--- config.mk ---
export PLATFORM = asap7
export DESIGN_NAME = semaforo_ctrl
export DESIGN_NICKNAME = d
export VERILOG_FILES = /design/src/rtl/semaforo_ctrl.sv
export SDC_FILE = /design/constraint.sdc
export NUM_CORES = 1
export LEC_CHECK = 0
export BUFFER_PORTS_ARGS = -buffer_cell BUFx4_ASAP7_75t_R
export CORE_MARGIN = 1
export CORE_UTILIZATION = 40
export CORNER = BC
export CTS_BUF_LIST = BUFx8_ASAP7_75t_R
export CTS_CLUSTER_DIAMETER = 15
export CTS_CLUSTER_SIZE = 30
export DETAILED_ROUTE_END_ITERATION = 10
export GPL_TIMING_DRIVEN = 0
export MAX_ROUTING_LAYER = M5
export PLACE_DENSITY = 0.73
export SYNTH_ARGS = -nofsm -noshare
export SYNTH_HDL_FRONTEND = slang
export SYNTH_SLANG_ARGS = --single-unit
--- constraint.sdc ---
# times in ps, capacitances in fF
create_clock -name clk -period 195 [get_ports clk]
set_clock_uncertainty 20 [all_clocks]
set_input_delay 19.5 -clock clk [delete_from_list [all_inputs] [get_ports clk]]
set_output_delay 19.5 -clock clk [all_outputs]
set_load 1 [all_outputs]
--- src/rtl/semaforo_ctrl.sv ---
// Round-robin traffic-light controller for N_WAYS approaches with min/max green timing.
// Optional pedestrian walk phase is enabled by defining SEMAFORO_PED_EN.
`timescale 1ns/1ps
module semaforo_ctrl #(
  parameter int N_WAYS     = 2,
  parameter int MIN_GREEN  = 4,
  parameter int MAX_GREEN  = 10,
  parameter int YELLOW_CYC = 2,
  parameter int ALLRED_CYC = 1,
  parameter int WALK_CYC   = 6
) (
  input  logic                      clk,
  input  logic                      rst_n,
  input  logic [N_WAYS-1:0]         req,
  output logic [N_WAYS-1:0]         green,
  output logic [N_WAYS-1:0]         yellow,
  output logic [N_WAYS-1:0]         red,
  output logic [$clog2(N_WAYS)-1:0] active
`ifdef SEMAFORO_PED_EN
  ,
  input  logic                      ped_req,
  output logic                      walk
`endif
);

  localparam int AW      = $clog2(N_WAYS);
  localparam int CNT_MAX = (MAX_GREEN > WALK_CYC) ? MAX_GREEN : WALK_CYC;
  localparam int CW      = $clog2(CNT_MAX + 1);

  localparam logic [CW-1:0] LD_ALLRED = CW'(ALLRED_CYC);
  localparam logic [CW-1:0] LD_GREEN  = CW'(MAX_GREEN);
  localparam logic [CW-1:0] LD_YELLOW = CW'(YELLOW_CYC);
  // GREEN counts down from MAX_GREEN, so MIN_GREEN elapsed cycles correspond to this value.
  localparam logic [CW-1:0] MIN_MARK  = CW'(MAX_GREEN - MIN_GREEN + 1);
`ifdef SEMAFORO_PED_EN
  localparam logic [CW-1:0] LD_WALK   = CW'(WALK_CYC);
`endif

`ifdef SEMAFORO_PED_EN
  typedef enum logic [1:0] {S_ALLRED, S_GREEN, S_YELLOW, S_WALK} state_t;
`else
  typedef enum logic [1:0] {S_ALLRED, S_GREEN, S_YELLOW} state_t;
`endif

  state_t            state_q, state_d;
  logic [CW-1:0]     cnt_q, cnt_d;
  logic [AW-1:0]     active_q, active_d;
  logic [AW-1:0]     ptr_q, ptr_d;
  logic [N_WAYS-1:0] pend_q, pend_d;
  logic [N_WAYS-1:0] green_q, green_d;
  logic [N_WAYS-1:0] yellow_q, yellow_d;
  logic [N_WAYS-1:0] red_q, red_d;
`ifdef SEMAFORO_PED_EN
  logic              ped_pend_q, ped_pend_d;
  logic              walk_q, walk_d;
  logic              ped_eff;
`endif

  logic [N_WAYS-1:0] active_mask;
  logic [N_WAYS-1:0] pend_eff;
  logic [N_WAYS-1:0] other_pend;
  logic [N_WAYS-1:0] pend_rot;
  logic              lamp_busy;
  logic              cnt_done;
  logic              min_done;
  logic              grant_vld;
  logic [AW-1:0]     grant_off;
  logic [AW:0]       grant_sum;
  logic [AW-1:0]     grant_idx;
  logic [AW-1:0]     ptr_next;

  // A request seen this cycle counts immediately so the decision does not lag a cycle.
  always_comb begin
    active_mask           = '0;
    active_mask[active_q] = 1'b1;
    lamp_busy             = (state_q == S_GREEN) || (state_q == S_YELLOW);
    pend_eff              = pend_q | req;
    other_pend            = pend_eff & ~active_mask;
    cnt_done              = (cnt_q == CW'(1));
    min_done              = (cnt_q <= MIN_MARK);
    ptr_next              = (active_q == AW'(N_WAYS - 1)) ? '0 : active_q + 1'b1;
  end

  // Rotate so bit 0 is ptr, then the lowest set bit is the round-robin winner.
  always_comb begin
    pend_rot  = N_WAYS'({pend_eff, pend_eff} >> ptr_q);
    grant_vld = 1'b0;
    grant_off = '0;
    for (int k = N_WAYS - 1; k >= 0; k--) begin
      if (pend_rot[k]) begin
        grant_vld = 1'b1;
        grant_off = AW'(k);
      end
    end
    grant_sum = {1'b0, ptr_q} + {1'b0, grant_off};
    grant_idx = (grant_sum >= (AW+1)'(N_WAYS)) ? AW'(grant_sum - (AW+1)'(N_WAYS))
                                               : AW'(grant_sum);
  end

  always_comb begin
    state_d  = state_q;
    cnt_d    = cnt_q;
    active_d = active_q;
    ptr_d    = ptr_q;
    pend_d   = pend_q | (req & ~(lamp_busy ? active_mask : '0));
`ifdef SEMAFORO_PED_EN
    ped_eff    = ped_pend_q | ped_req;
    ped_pend_d = ped_eff;
`endif
    unique case (state_q)
      S_ALLRED: begin
        if (!cnt_done) begin
          cnt_d = cnt_q - 1'b1;
`ifdef SEMAFORO_PED_EN
        end else if (ped_eff) begin
          state_d    = S_WALK;
          cnt_d      = LD_WALK;
          ped_pend_d = 1'b0;
`endif
        end else if (grant_vld) begin
          state_d           = S_GREEN;
          cnt_d             = LD_GREEN;
          active_d          = grant_idx;
          pend_d[grant_idx] = 1'b0;
        end
      end
      S_GREEN: begin
        if (cnt_done || (min_done && (|other_pend))) begin
          state_d = S_YELLOW;
          cnt_d   = LD_YELLOW;
        end else begin
          cnt_d = cnt_q - 1'b1;
        end
      end
      S_YELLOW: begin
        if (cnt_done) begin
          state_d = S_ALLRED;
          cnt_d   = LD_ALLRED;
          ptr_d   = ptr_next;
        end else begin
          cnt_d = cnt_q - 1'b1;
        end
      end
`ifdef SEMAFORO_PED_EN
      S_WALK: begin
        if (cnt_done) begin
          state_d = S_ALLRED;
          cnt_d   = LD_ALLRED;
        end else begin
          cnt_d = cnt_q - 1'b1;
        end
      end
`endif
      default: begin
        state_d = S_ALLRED;
        cnt_d   = LD_ALLRED;
      end
    endcase
  end

  // Lamps are decoded from the next state so they register in step with it.
  always_comb begin
    green_d  = '0;
    yellow_d = '0;
    red_d    = '1;
    if (state_d == S_GREEN) begin
      green_d[active_d] = 1'b1;
      red_d[active_d]   = 1'b0;
    end else if (state_d == S_YELLOW) begin
      yellow_d[active_d] = 1'b1;
      red_d[active_d]    = 1'b0;
    end
`ifdef SEMAFORO_PED_EN
    walk_d = (state_d == S_WALK);
`endif
  end

  always_ff @(posedge clk or negedge rst_n) begin
    if (!rst_n) begin
      state_q    <= S_ALLRED;
      cnt_q      <= LD_ALLRED;
      active_q   <= '0;
      ptr_q      <= '0;
      pend_q     <= '0;
      green_q    <= '0;
      yellow_q   <= '0;
      red_q      <= '1;
`ifdef SEMAFORO_PED_EN
      ped_pend_q <= 1'b0;
      walk_q     <= 1'b0;
`endif
    end else begin
      state_q    <= state_d;
      cnt_q      <= cnt_d;
      active_q   <= active_d;
      ptr_q      <= ptr_d;
      pend_q     <= pend_d;
      green_q    <= green_d;
      yellow_q   <= yellow_d;
      red_q      <= red_d;
`ifdef SEMAFORO_PED_EN
      ped_pend_q <= ped_pend_d;
      walk_q     <= walk_d;
`endif
    end
  end

  assign green  = green_q;
  assign yellow = yellow_q;
  assign red    = red_q;
  assign active = active_q;
`ifdef SEMAFORO_PED_EN
  assign walk   = walk_q;
`endif

endmodule

--- asap7_excerpts/config.mk ---
# Some lines of asap7/config.mk
# The design's config.mk overrides what is set with ?=.
export DONT_USE_CELLS          = *x1p*_ASAP7* *xp*_ASAP7*
export DONT_USE_CELLS          += SDF* ICG*
export MIN_ROUTING_LAYER       ?= M2
export MIN_CLK_ROUTING_LAYER   ?= M4
export MAX_ROUTING_LAYER       ?= M7
--- asap7_excerpts/tech.lef ---
# Some lines of asap7/lef/asap7_tech_1x_201209.lef
LAYER M2
  TYPE ROUTING ;
  DIRECTION HORIZONTAL ;
  WIDTH 0.018 ;
  PITCH 0.045 0.036 ;
END M2
LAYER M3
  TYPE ROUTING ;
  DIRECTION VERTICAL ;
  PITCH 0.036 ;
  WIDTH 0.018 ;
END M3
LAYER M4
  TYPE ROUTING ;
  DIRECTION HORIZONTAL ;
  PITCH 0.048 ;
  WIDTH 0.024 ;
END M4
LAYER M5
  TYPE ROUTING ;
  DIRECTION VERTICAL ;
  PITCH 0.048 ;
  WIDTH 0.024 ;
END M5
LAYER M6
  TYPE ROUTING ;
  DIRECTION HORIZONTAL ;
  PITCH 0.064 ;
  WIDTH 0.032 ;
END M6
LAYER M7
  TYPE ROUTING ;
  DIRECTION VERTICAL ;
  PITCH 0.064 ;
  WIDTH 0.032 ;
  TYPE ROUTING ;
  DIRECTION VERTICAL ;
END M7
# Some lines of asap7/lef/asap7sc7p5t_28_R_1x_220121a.lef
SITE asap7sc7p5t
  CLASS CORE ;
  SIZE 0.054 BY 0.270 ;
END asap7sc7p5t
--- asap7_excerpts/setRC.tcl ---
# Some lines of asap7/setRC.tcl
# kohm/um and fF/um, for estimates until the routed wires are extracted.
set_layer_rc -layer M2 -resistance 4.62311E-02 -capacitance 1.84542E-01
set_layer_rc -layer M3 -resistance 3.63251E-02 -capacitance 1.53955E-01
set_layer_rc -layer M4 -resistance 2.03083E-02 -capacitance 1.89434E-01
set_layer_rc -layer M5 -resistance 1.93005E-02 -capacitance 1.71593E-01
set_layer_rc -layer M6 -resistance 1.18619E-02 -capacitance 1.76146E-01
set_layer_rc -layer M7 -resistance 1.25311E-02 -capacitance 1.47030E-01
set_wire_rc -signal -resistance 3.23151E-02 -capacitance 1.73323E-01
set_wire_rc -clock -resistance 5.13971E-02 -capacitance 1.44549E-01
--- asap7_excerpts/cells.lib ---
/* Excerpt of the cell library that the flow read, with its values unchanged. Cells: for some kinds
   of gate, the type with the most total area after synthesis (run 1). It also covers part of the
   worst setup path after layout (run 1). Delay tables are given for some arcs of that path, cut to
   the rows and columns near its slews and loads. All files have the units and conditions of the
   first. Everything else is left out. */
/* asap7/lib/NLDM/asap7sc7p5t_AO_RVT_FF_nldm_211120.lib.gz */
library (asap7sc7p5t_AO_RVT_FF_nldm_211120) {
  delay_model : table_lookup;
  capacitive_load_unit (1,ff);
  leakage_power_unit : "1pW";
  time_unit : "1ps";
  voltage_unit : "1V";
  input_threshold_pct_fall : 50;
  input_threshold_pct_rise : 50;
  nom_temperature : 0;
  nom_voltage : 0.77;
  output_threshold_pct_fall : 50;
  output_threshold_pct_rise : 50;
  slew_lower_threshold_pct_fall : 10;
  slew_lower_threshold_pct_rise : 10;
  slew_upper_threshold_pct_fall : 90;
  slew_upper_threshold_pct_rise : 90;
  operating_conditions (PVT_0P77V_0C) {
    process : 1;
    temperature : 0;
    voltage : 0.77;
  }
  cell (AO21x1_ASAP7_75t_R) {
    area : 0.08748;
    leakage_power () {
      value : 82.0151;
    }
    pin (Y) {
      direction : output;
      function : "(A1 * A2) + (B)";
      max_capacitance : 46.08;
    }
    pin (A1) {
      direction : input;
      capacitance : 0.620008;
    }
    pin (A2) {
      direction : input;
      capacitance : 0.634173;
    }
    pin (B) {
      direction : input;
      capacitance : 0.634463;
    }
  }
}
/* asap7/lib/NLDM/asap7sc7p5t_INVBUF_RVT_FF_nldm_220122.lib.gz */
library (asap7sc7p5t_INVBUF_RVT_FF_nldm_211120) {
  lu_table_template (delay_template_7x7_x1) {
    variable_1 : input_net_transition;
    variable_2 : total_output_net_capacitance;
  }
  cell (BUFx6f_ASAP7_75t_R) {
    area : 0.1458;
    pin (Y) {
      direction : output;
      function : "A";
      max_capacitance : 184.32;
      timing () {
        related_pin : "A";
        timing_sense : positive_unate;
        timing_type : combinational;
        cell_rise (delay_template_7x7_x1) {
          index_1 ("10, 20, 40");
          index_2 ("2.88, 5.76");
          values ( \
            "12.7552, 14.4453", \
            "15.2904, 17.0001", \
            "18.7636, 20.5212" \
          );
        }
      }
    }
    pin (A) {
      direction : input;
      capacitance : 1.33316;
    }
  }
  cell (INVx1_ASAP7_75t_R) {
    area : 0.04374;
    leakage_power () {
      value : 32.6162;
    }
    pin (Y) {
      direction : output;
      function : "!A";
      max_capacitance : 46.08;
    }
    pin (A) {
      direction : input;
      capacitance : 0.683716;
    }
  }
  cell (INVx5_ASAP7_75t_R) {
    area : 0.10206;
    pin (Y) {
      direction : output;
      function : "!A";
      max_capacitance : 184.32;
      timing () {
        related_pin : "A";
        timing_sense : negative_unate;
        timing_type : combinational;
        cell_rise (delay_template_7x7_x1) {
          index_1 ("10, 20");
          index_2 ("2.88, 5.76");
          values ( \
            "5.95016, 7.91316", \
            "7.76345, 10.3755" \
          );
        }
      }
    }
    pin (A) {
      direction : input;
      capacitance : 3.22842;
    }
  }
}
/* asap7/lib/NLDM/asap7sc7p5t_OA_RVT_FF_nldm_211120.lib.gz */
library (asap7sc7p5t_OA_RVT_FF_nldm_211120) {
  lu_table_template (delay_template_7x7_x1) {
    variable_1 : input_net_transition;
    variable_2 : total_output_net_capacitance;
  }
  cell (OA21x2_ASAP7_75t_R) {
    area : 0.10206;
    pin (Y) {
      direction : output;
      function : "(A1 * B) + (A2 * B)";
      max_capacitance : 92.16;
      timing () {
        related_pin : "A1";
        timing_sense : positive_unate;
        timing_type : combinational;
        cell_fall (delay_template_7x7_x1) {
          index_1 ("5, 10");
          index_2 ("5.76, 11.52");
          values ( \
            "23.5925, 30.8285", \
            "24.6566, 31.9028" \
          );
        }
      }
    }
    pin (A1) {
      direction : input;
      capacitance : 0.618357;
    }
    pin (A2) {
      direction : input;
      capacitance : 0.64849;
    }
    pin (B) {
      direction : input;
      capacitance : 0.636321;
    }
  }
}
/* asap7/lib/NLDM/asap7sc7p5t_SIMPLE_RVT_FF_nldm_211120.lib.gz */
library (asap7sc7p5t_SIMPLE_RVT_FF_nldm_250407) {
  lu_table_template (delay_template_7x7) {
    variable_1 : input_net_transition;
    variable_2 : total_output_net_capacitance;
  }
  cell (AND2x4_ASAP7_75t_R) {
    area : 0.1458;
    pin (Y) {
      direction : output;
      function : "(A * B)";
      max_capacitance : 184.32;
      timing () {
        related_pin : "A";
        timing_sense : positive_unate;
        timing_type : combinational;
        cell_rise (delay_template_7x7) {
          index_1 ("10, 20");
          index_2 ("2.88, 5.76, 11.52");
          values ( \
            "15.1338, 17.6328, 21.9474", \
            "16.8354, 19.3491, 23.6948" \
          );
        }
      }
    }
    pin (A) {
      direction : input;
      capacitance : 1.12829;
    }
    pin (B) {
      direction : input;
      capacitance : 1.0873;
    }
  }
  cell (NAND2x1_ASAP7_75t_R) {
    area : 0.08748;
    pin (Y) {
      direction : output;
      function : "(!A) + (!B)";
      max_capacitance : 46.08;
      timing () {
        related_pin : "B";
        timing_sense : negative_unate;
        timing_type : combinational;
        cell_fall (delay_template_7x7) {
          index_1 ("5, 10");
          index_2 ("0.72, 1.44");
          values ( \
            "5.07962, 6.60964", \
            "6.2146, 8.04685" \
          );
        }
      }
    }
    pin (A) {
      direction : input;
      capacitance : 1.07898;
    }
    pin (B) {
      direction : input;
      capacitance : 1.08055;
    }
  }
}
/* asap7/lib/NLDM/asap7sc7p5t_SEQ_RVT_FF_nldm_220123.lib */
library (asap7sc7p5t_SEQ_RVT_FF_nldm_220123) {
  lu_table_template (delay_template_7x7) {
    variable_1 : input_net_transition;
    variable_2 : total_output_net_capacitance;
  }
  cell (DFFASRHQNx1_ASAP7_75t_R) {
    area : 0.37908;
    leakage_power () {
      value : 190.671;
    }
    pin (QN) {
      direction : output;
      function : "IQN";
      max_capacitance : 46.08;
      timing () {
        related_pin : "CLK";
        timing_sense : non_unate;
        timing_type : rising_edge;
        cell_rise (delay_template_7x7) {
          index_1 ("10, 20");
          index_2 ("1.44, 2.88");
          values ( \
            "42.001, 47.8334", \
            "44.7092, 50.5411" \
          );
        }
      }
    }
    pin (CLK) {
      direction : input;
      capacitance : 0.503152;
    }
    pin (D) {
      direction : input;
      capacitance : 0.623429;
    }
    pin (RESETN) {
      direction : input;
      capacitance : 0.802909;
    }
    pin (SETN) {
      direction : input;
      capacitance : 1.16446;
    }
    ff (IQN,IQNN) {
      clear : "!SETN";
      clocked_on : "CLK";
      next_state : "!D";
      preset : "!RESETN";
    }
  }
}
* The excerpt's cells in the synthesized netlist (run 1)
** Cells by type
- DFFASRHQNx1 :: count 16, area of all instances 6.065 sq um
- AO21x1 :: count 8, area of all instances 0.700 sq um
- INVx1 :: count 16, area of all instances 0.700 sq um
- OA21x2 :: count 6, area of all instances 0.612 sq um
- NAND2x1 :: count 6, area of all instances 0.525 sq um
- AND2x4 :: count 3, area of all instances 0.437 sq um
- BUFx6f :: count 3, area of all instances 0.437 sq um
- INVx5 :: count 1, area of all instances 0.102 sq um
- other types (19) :: count 37, area of all instances 3.849 sq um
- total :: count 96, area of all instances 13.428 sq um

* Worst setup path after layout (run 1), arc by arc
With extracted wires. A load is pins plus wire; the timer also models wire resistance, so a delay can differ from the table's value at that load.
** Launch
- Path type :: register -> register
- Clock arrival at the launching flip-flop :: 33.1 ps
** Arcs
- DFFASRHQNx1 :: arc CLK to QN, transitions rise to rise, input wire delay 0.0 ps, slew at the input 10.6 ps, load 1.62 fF, arc delay 42.9 ps, output arrival 76.0 ps
- AND2x2 :: arc B to Y, transitions rise to rise, input wire delay 0.1 ps, slew at the input 19.5 ps, load 3.12 fF, arc delay 21.3 ps, output arrival 97.4 ps
- AND4x1 :: arc B to Y, transitions rise to rise, input wire delay 0.2 ps, slew at the input 13.7 ps, load 1.35 fF, arc delay 24.5 ps, output arrival 122.1 ps
- BUFx6f :: arc A to Y, transitions rise to rise, input wire delay 0.0 ps, slew at the input 14.7 ps, load 5.12 fF, arc delay 14.8 ps, output arrival 137.0 ps
- NAND2x1 :: arc B to Y, transitions rise to fall, input wire delay 1.2 ps, slew at the input 9.9 ps, load 0.88 fF, arc delay 6.6 ps, output arrival 144.8 ps
- OA21x2 :: arc A1 to Y, transitions fall to fall, input wire delay 0.1 ps, slew at the input 8.9 ps, load 5.77 fF, arc delay 24.1 ps, output arrival 169.0 ps
- INVx5 :: arc A to Y, transitions fall to rise, input wire delay 0.6 ps, slew at the input 19.5 ps, load 5.63 fF, arc delay 10.0 ps, output arrival 179.6 ps
- AND2x4 :: arc A to Y, transitions rise to rise, input wire delay 0.3 ps, slew at the input 12.3 ps, load 0.80 fF, arc delay 13.7 ps, output arrival 193.7 ps
** End of the path
- Arrival time :: 193.7 ps
- Data required time :: 194.6 ps
- Slack :: 0.9 ps

==> impl_metrics.toml, run 1 <==
[logic_synthesis]
yosysWarnings = 1
ys_seq_area_share_pct = 45.2
synth_top_area_share_pct = 45.2
synth_area_leaders = "DFFASRHQNx1 45%, AO21x1 5.2%, INVx1 5.2%, OA21x2 4.6%, AND2x2 3.9%"
synth_cell_types = 27
avgSynthCellArea_um2 = 0.140
synthCells = 96
synth-seq-cells = 16
syn_area_um2 = 13.4
post-synth-top-area-cell = "DFFASRHQNx1"

[global_routing]
grt_max_degree = 17
grt_usage_pct = 6.94
grt_pass1_wl_um = 406
gr-total-overflow = 0
grt_pass1_vias = 955

[power]
leakage_nw = 10.0
vdd_drop_max_v = 0.0178
p_per_area_nw_per_um2 = 42400

[routing]
avgRoutedWirePerCell_um = 1.30
first_pass_iters = 2
viasPerCell = 5.56
wl_m4_um = 15
wl_m2_um = 80
dr.first_iter.drc_count = 23
drc = 0
via_count = 990
antenna_left = 0
wirelength_um = 232
dr_wl_m3_um = 130

[place]
pre_cts_slack_ps = -11.5
gp_congestion = 0.518
io_buffers = 10
place_inst = 163
dp_hpwl_um = 173

[run]
timing.max_cap.violations = 0

[final_layout]
layout_common_cells = "16 x DFFASRHQNx1, 16 x TIEHIx1, 15 x INVx1, 10 x BUFx4, 9 x BUFx3"
final_cells = 178
diodes = 0
layout.nets = 141
area_growth_pct = 32.8
drive_above_1_share_pct = 40.4
nFillCells = 173

[setup_path]
cp_max_fo = 6
cp-end-kind = "flip-flop"
path_class = "reg -> reg"
crit_required_ps = 195
cp.arrival_ps = 194
worstSetupStartpointType = "flip-flop"

[floorplanning]
core_area_um2 = 32.5
ios = 11
die_area_um2 = 60.7
die_h_um = 7.79
row_count = 21
initial_core_util_pct = 41.4
fp.dieW_um = 7.79

[timing]
max_freq_mhz = 5150
layout_worst_path_cycle_share_pct = 99.5
hold_slack_ps = -1.21
period_minus_slack_ps = 194
slew_violations = 0
tightest_slew_ps = 57.0
rsz0062_at_grt = "true"
slew_headroom_pct = 82.2
setup_viol = 0
hold_viol_final = 5
fin_ws_ps = 0.879

[clock_tree]
clkLatencyLatePin_ps = 33
clock_path_buffers = 2
htreeDepth = 1
clock_sinks = 16
cts_buffers = 3
cts_root_buf = "BUFx8"
cts_tree = "done"
clkTransAtPathRegs_ps = 11

[min_path]
hp-class = "in -> async"

[status]
failed_checks = "negative hold slack"
outcome = "finished with violations"
cell usage after synthesis:
cell         number
OR3x1             4
OA21x2            6
XOR2x2            1
AND2x2            6
AND3x1            3
AND4x1            1
OR2x4             1
DFFASRHQNx1      16
OAI21x1           1
BUFx2             1
AND4x2            1
TIEHIx1           1
AO32x1            1
NOR2x1            3
AOI22x1           2
OR3x2             1
BUFx6f            3
AO21x1            8
AO221x1           1
AOI21x1           3
NAND2x1           6
OR4x1             1
NAND2x2           1
AND2x4            3
INVx1            16
OA211x2           4
INVx5             1
worst max-delay path, cell delays in order, from the launching register on:
cell	delay, ps
DFFASRHQNx1	43
AND2x2	21
AND4x1	24
BUFx6f	15
NAND2x1	7
OA21x2	24
INVx5	10
AND2x4	14
registers in the layout (all words and copies together) (netlist names):
signal / count
green: 2
state_q: 2
pend_q: 2
red: 2
cnt_q: 4
yellow: 2
ptr_q: 1
active: 1
metal layers:
layer	part of all wire (%)	GRT usage (%)	up-vias
M1	-	-	379
M2	34	10.7	544
M3	56	12.2	58
M4	6.5	1.19	9
M5	2.2	1.45	0
M6	0	-	0
M7	0	-	-
final timing paths:
kind | startpoint | slack [ps] | to | depth (start not counted)
max reg2reg | cnt_q[1] | 0.9 | yellow[1] | 7
min reg2reg | pend_q[0] | 26 | pend_q[0] | 1
min | rst_n | -1 | cnt_q[1] | 3
min in group clk | req[1] | 11 | pend_q[1] | 5
max in group asynchronous | rst_n | 124 | red[1] | 3
max | cnt_q[1] | 0.9 | yellow[1] | 7
what timing repair did:
item,4_1_cts,5_1_grt
hold buffers,4,0
endpoints found under the hold margin,17,0
pin swaps,1,4
resized for setup,0,0
endpoints found under the setup margin,7,5
setup buffers,8,1
stage by stage:
step	hold slack (ps)	instance area [um^2]	util [%]	power, mW	TNS, ps
after floorplan	-26.3	14.1	-	0.530	-17.1
after global placement	9.01	16.3	50.4	0.585	-59.5
after detailed placement	8.82	16.3	50.4	0.589	-60.4
after CTS	0.520	18.0	55.6	0.764	-4.80
after global routing	0.941	17.8	54.9	0.779	-13.5
final	-1.21	17.8	54.9	0.756	0
area by class of cell:
| cell class | instances | area, um^2 | share of cell area (%) |
|---|---|---|---|
| Tie cell | 16 | 0.700 | 3.92 |
| Multi-Input combinational cell | 58 | 6.01 | 33.7 |
| Tap cell | 42 | 1.22 | 6.87 |
| Timing Repair Buffer | 23 | 2.10 | 11.8 |
| Sequential cell | 16 | 6.07 | 34.0 |
| Inverter | 17 | 0.816 | 4.58 |
| Buffer | 2 | 0.219 | 1.23 |
| Clock buffer | 4 | 0.700 | 3.92 |
where the power goes:
| group | leakage, nW | switching [mW] | internal (mW) |
|---|---|---|---|
| Clock | 0.609 | 0.0426 | 0.0925 |
| Sequential | 1.85 | 0.0329 | 0.175 |
| Combinational | 7.55 | 0.193 | 0.220 |
| Total | 10.0 | 0.269 | 0.487 |
kinds of logic (layout without fill, tap and decap cells):
group                  Yosys count  in the layout  synth area share, %
AO/OA/AOI/OAI                   26             26                 20.8
AND/OR/NAND/NOR                 31             31                 22.7
other                            1             16                0.326
buffers and inverters           21             46                 9.77
flip-flops                      16             16                 45.2
XOR/XNOR                         1              1                 1.19
Note: power is estimated with default switching activity, not from simulation.
==> run 2, diff against run 1 <==
- CELL_PAD_IN_SITES_DETAIL_PLACEMENT: default -> 1
- CELL_PAD_IN_SITES_GLOBAL_PLACEMENT: default -> 2
- CORE_UTILIZATION: 40 -> 33
- HOLD_SLACK_MARGIN: default -> 15.0
- PLACE_DENSITY: 0.73 -> 0.83
==> impl_metrics.toml, run 2 (same netlist as run 1, synthesis figures left out) <==
[routing]
viasPerCell = 5.19
via_count = 960
wirelength_um = 249
dr.first_iter.drc_count = 19
antenna_left = 0
first_pass_iters = 2
drc = 0
avgRoutedWirePerCell_um = 1.35

[floorplanning]
ios = 11
die_h_um = 8.38
core_area_um2 = 39.2
fp.dieW_um = 8.38
die_area_um2 = 70.2
initial_core_util_pct = 34.2
row_count = 23

[timing]
slew_headroom_pct = 83.2
layout_worst_path_cycle_share_pct = 99.5
period_minus_slack_ps = 194
hold_viol_final = 0
finalSetupTns_ps = 0
slew_violations = 0
tightest_slew_ps = 53.8
fin_ws_ps = 0.954
rsz0062_at_grt = "true"
max_freq_mhz = 5150
setup_viol = 0

[setup_path]
rrSetupSlack_ps = 1
r2r-end = "yellow[0]"
cp.arrival_ps = 194
worstSetupStartpointType = "flip-flop"
cp_max_fo = 6
path_class = "reg -> reg"
crit_required_ps = 195
r2r-start = "cnt_q[1]"
cp-end-kind = "flip-flop"
worst-r2r-cell-count = 6

[power]
swShare_pct = 35.6
leakage_nw = 10.1
pwr-share-seq_pct = 27.9
vdd_drop_max_v = 0.00902
p_int_uw = 485
p_comb_share_pct = 54.2
p_per_area_nw_per_um2 = 41500
power.share.clock_pct = 17.8
p_sw_uw = 269

[global_routing]
gr-total-overflow = 0
grt_pass1_wl_um = 426
grt_pass1_vias = 985
grt_usage_pct = 6.33
grt_max_degree = 17

[clock_tree]
cts_buffers = 3
cts_tree = "done"
clkLatencyLatePin_ps = 33
clkTransAtPathRegs_ps = 10
clock_path_buffers = 2
cts_root_buf = "BUFx8"
htreeDepth = 1
clock_sinks = 16

[final_layout]
nFillCells = 268
final_cells = 185
layout_common_cells = "16 x DFFASRHQNx1, 16 x TIEHIx1, 14 x INVx1, 10 x BUFx4, 9 x BUFx2"
diodes = 0
regMostFlops = "cnt_q"
largest_reg_flops = 4
layout.nets = 144
fin_util_pct = 46.3
seq_area_um2 = 6.07
multi_input_area_um2 = 6.01
area_growth_pct = 35.3
drive_above_1_share_pct = 42.4

[min_path]
holdPathStages = 6
hp-start = "req[1]"
min_to = "pend_q[1]"
hp-class = "in -> reg"

[place]
place_inst = 167
pre_cts_slack_ps = -14.2
gp_congestion = 0.510
dp_hpwl_um = 182
io_buffers = 10

[run]
timing.max_cap.violations = 0

[status]
outcome = "completed"
==> run 2: cell count changes in the layout (fill, tap and decap cells not counted), sizes merged <==
cell  before  now
BUF       29   32
==> run 2: repair_timing <==
item,in CTS,in global routing
hold buffers,8,0
pin swaps,2,3
endpoints found under the setup margin,7,5
endpoints found under the hold margin,21,0
setup buffers,8,0
resized for setup,0,1
==> run 2: worst max-delay path by stage <==
| stage | startpoint | end | cells past startpoint |
|---|---|---|---|
| after global placement | cnt_q[0] | yellow[1] | 7 |
| final | cnt_q[1] | yellow[0] | 6 |
| after floorplan | cnt_q[0] | yellow[1] | 7 |
| after CTS | state_q[1] | yellow[1] | 8 |
| after global routing | cnt_q[1] | green[1] | 7 |
| after detailed placement | cnt_q[0] | green[1] | 7 |
==> run 2: area by class of cell <==
type                    count  share of cell area (%)
multi-input cells          58                    33.1
inverters                  17                    4.57
tie cells                  16                    3.85
repair buffers             26                    12.7
flip-flops and latches     16                    33.4
well taps                  46                    7.38
plain buffers               2                    1.20
clock buffers               4                    3.85
==> run 2: worst max-delay path: stages, from the launching register on <==
cell         delay (ps)
DFFASRHQNx1          44
AND2x2               20
AND4x1               25
BUFx6f               15
AO21x1               13
OA21x2               24
AND2x2               18
==> run 2: stage by stage <==
stage / total power [mW] / hold slack, ps / area (um^2)
floorplan: 0.530 / -26.3 / 14.1
global placement: 0.587 / 9.10 / 16.5
detailed placement: 0.590 / 9.15 / 16.5
CTS: 0.768 / 21.6 / 18.4
global route: 0.780 / 21.7 / 18.2
finish: 0.754 / 21.4 / 18.2
==> run 2: routing by layer <==
| metal | track usage (%) | vias to the layer above | routed length (um) |
|---|---|---|---|
| M7 | - | - | 0 |
| M4 | 1.50 | 5 | 14 |
| M5 | 1.13 | 0 | 5 |
| M6 | - | 0 | 0 |
| M3 | 10.3 | 25 | 127 |
| M2 | 10.6 | 545 | 101 |
| M1 | - | 385 | - |
==> run 2: power by group through the flow <==
stage	clock network (mW)	logic (mW)	registers (mW)
floorplan	0	0.316	0.215
global placement	0	0.367	0.220
detailed placement	0	0.369	0.221
CTS	0.136	0.424	0.208
global route	0.140	0.426	0.214
finish	0.134	0.409	0.210
==> run 3, diff against run 2 <==
- BUFFER_PORTS_ARGS: -buffer_cell BUFx4_ASAP7_75t_R -> default
- DONT_BUFFER_PORTS: default -> 1
- PLACE_DENSITY: 0.83 -> 0.8
==> impl_metrics.toml, run 3 (same netlist as run 1, synthesis figures left out) <==
[status]
outcome = "finished with violations"
failed_checks = "negative setup slack"

[clock_tree]
clock_path_buffers = 2
htreeDepth = 1
cts_buffers = 3
clock_sinks = 16
clkTransAtPathRegs_ps = 11
cts_tree = "done"
cts_root_buf = "BUFx8"
clkLatencyLatePin_ps = 33

[floorplanning]
die_area_um2 = 70.2
row_count = 23
ios = 11
initial_core_util_pct = 34.2
die_h_um = 8.38
core_area_um2 = 39.2
fp.dieW_um = 8.38

[power]
power.share.clock_pct = 18.3
leakage_nw = 9.42
vdd_drop_max_v = 0.0106
swShare_pct = 37.0
p_int_uw = 469
p_per_area_nw_per_um2 = 42400
p_comb_share_pct = 53.6
pwr-share-seq_pct = 28.2
p_sw_uw = 275

[final_layout]
nFillCells = 270
drive_above_1_share_pct = 41.0
seq_area_um2 = 6.07
largest_reg_flops = 4
layout.nets = 139
stdcell_area_um2 = 17.6
regMostFlops = "cnt_q"
multi_input_area_um2 = 6.07
area_growth_pct = 30.8
fin_util_pct = 44.8
diodes = 0
layout_common_cells = "16 x DFFASRHQNx1, 16 x TIEHIx1, 14 x INVx1, 14 x BUFx2"

[run]
timing.max_cap.violations = 0

[routing]
avgRoutedWirePerCell_um = 1.49
via_count = 938
wirelength_um = 269
dr.first_iter.drc_count = 30
drc = 0
antenna_left = 0
dr_wl_m3_um = 142
wl_m4_um = 10
viasPerCell = 5.21
wl_m2_um = 109
first_pass_iters = 3

[setup_path]
cp_common_cell = "AND2x2"
cp-end-kind = "flip-flop"
critPathTopFamily = "simple AND/OR/NAND/NOR gates"
worstPathCellList = "AND2x2 > AND4x1 > BUFx6f > AO21x1 > OA21x2 > AND2x2"
critPathSlowestCell = "DFFASRHQNx1"
crit_required_ps = 195
cp.arrival_ps = 196
worstSetupStartpointType = "flip-flop"
critPathBufInv = 1
cp_max_fo = 7
cpPeakStageDelay_ps = 43
path_class = "reg -> reg"

[place]
gp_congestion = 0.512
place_area_um2 = 15.4
io_buffers = 0
dp_hpwl_um = 188

[timing]
period_minus_slack_ps = 196
slew_headroom_pct = 82.3
fin_ws_ps = -0.871
slew_violations = 0
hold_slack_ps = 18.6
hold_viol_final = 0
tightest_slew_ps = 56.8
rsz0062_at_grt = "true"
setup_viol = 4
max_freq_mhz = 5110
layout_worst_path_cycle_share_pct = 100
finalSetupTns_ps = -2.53

[global_routing]
use_m3_pct = 11.3
grt_pass1_wl_um = 458
grt_max_degree = 17
grtUsagem2_pct = 11.3
grt_usage_pct = 6.86
grt_use_m4_pct = 1.56
gr-total-overflow = 0
gr-max-usage-layer = "M2"
grt_pass1_vias = 1026

[min_path]
hp-class = "in -> async"
[run 3: changes by cell type in the layout (fill, tap and decap cells not counted), sizes merged]
| cell | delta |
|---|---|
| BUF | -5 |
[run 3: per-layer routing]
metal / part of all wire [%] / up-vias
M1: - / 375
M2: 41 / 530
M3: 53 / 24
M4: 3.7 / 9
M5: 2.6 / 0
M6: 0 / 0
M7: 0 / -
[run 3: power groups by stage]
| stage | clock (mW) | sequential (mW) | combinational (mW) |
|---|---|---|---|
| 2_1_floorplan | 0 | 0.215 | 0.316 |
| 3_3_place_gp | 0 | 0.220 | 0.338 |
| 3_5_place_dp | 0 | 0.222 | 0.341 |
| 4_1_cts | 0.137 | 0.207 | 0.410 |
| 5_1_grt | 0.141 | 0.213 | 0.417 |
| 6_report | 0.136 | 0.210 | 0.399 |
[run 3: repair_timing]
| item | in CTS | in global routing |
|---|---|---|
| hold buffers | 13 | 0 |
| pin swaps | 2 | 6 |
| endpoints found under the setup margin | 7 | 5 |
| setup buffers | 7 | 1 |
| resized for setup | 1 | 1 |
| hold endpoints to repair | 29 | 0 |
[run 3: final timing paths]
check / start / end / slack [ps] / cells after the start
hold / removal: rst_n / yellow[1] / 19 / 5
setup / recovery: cnt_q[1] / green[0] / -0.9 / 6
max in group asynchronous: rst_n / red[0] / 107 / 5
min in group clk: req[0] / pend_q[0] / 23 / 6
hold reg to reg: pend_q[1] / pend_q[1] / 36 / 2
setup reg to reg: cnt_q[1] / green[0] / -0.9 / 6
[run 3: stage by stage]
stage / worst slack, ps / cells / power (mW)
2_1_floorplan: -3.51 / 111 / 0.530
3_3_place_gp: -14.5 / 157 / 0.559
3_5_place_dp: -16.4 / 157 / 0.563
4_1_cts: -3.92 / 181 / 0.754
5_1_grt: -2.84 / 180 / 0.770
6_report: -0.871 / 180 / 0.744
[run 3: worst register-to-register path: cells and delay by family, from the launching register on]
family,cells,stage delay (ps)
compound gates,2,39
flops,1,43
buf+inv,1,16
simple gates,3,65
[run 3: layout make-up]
cell class                      instances  share of cell area [%]
Buffer                                  2                    1.24
Tap cell                               46                    7.63
Sequential cell                        16                    34.5
Timing Repair Buffer                   21                    9.38
Clock buffer                            4                    3.98
Inverter                               17                    4.73
Multi-Input combinational cell         58                    34.5
Tie cell                               16                    3.98
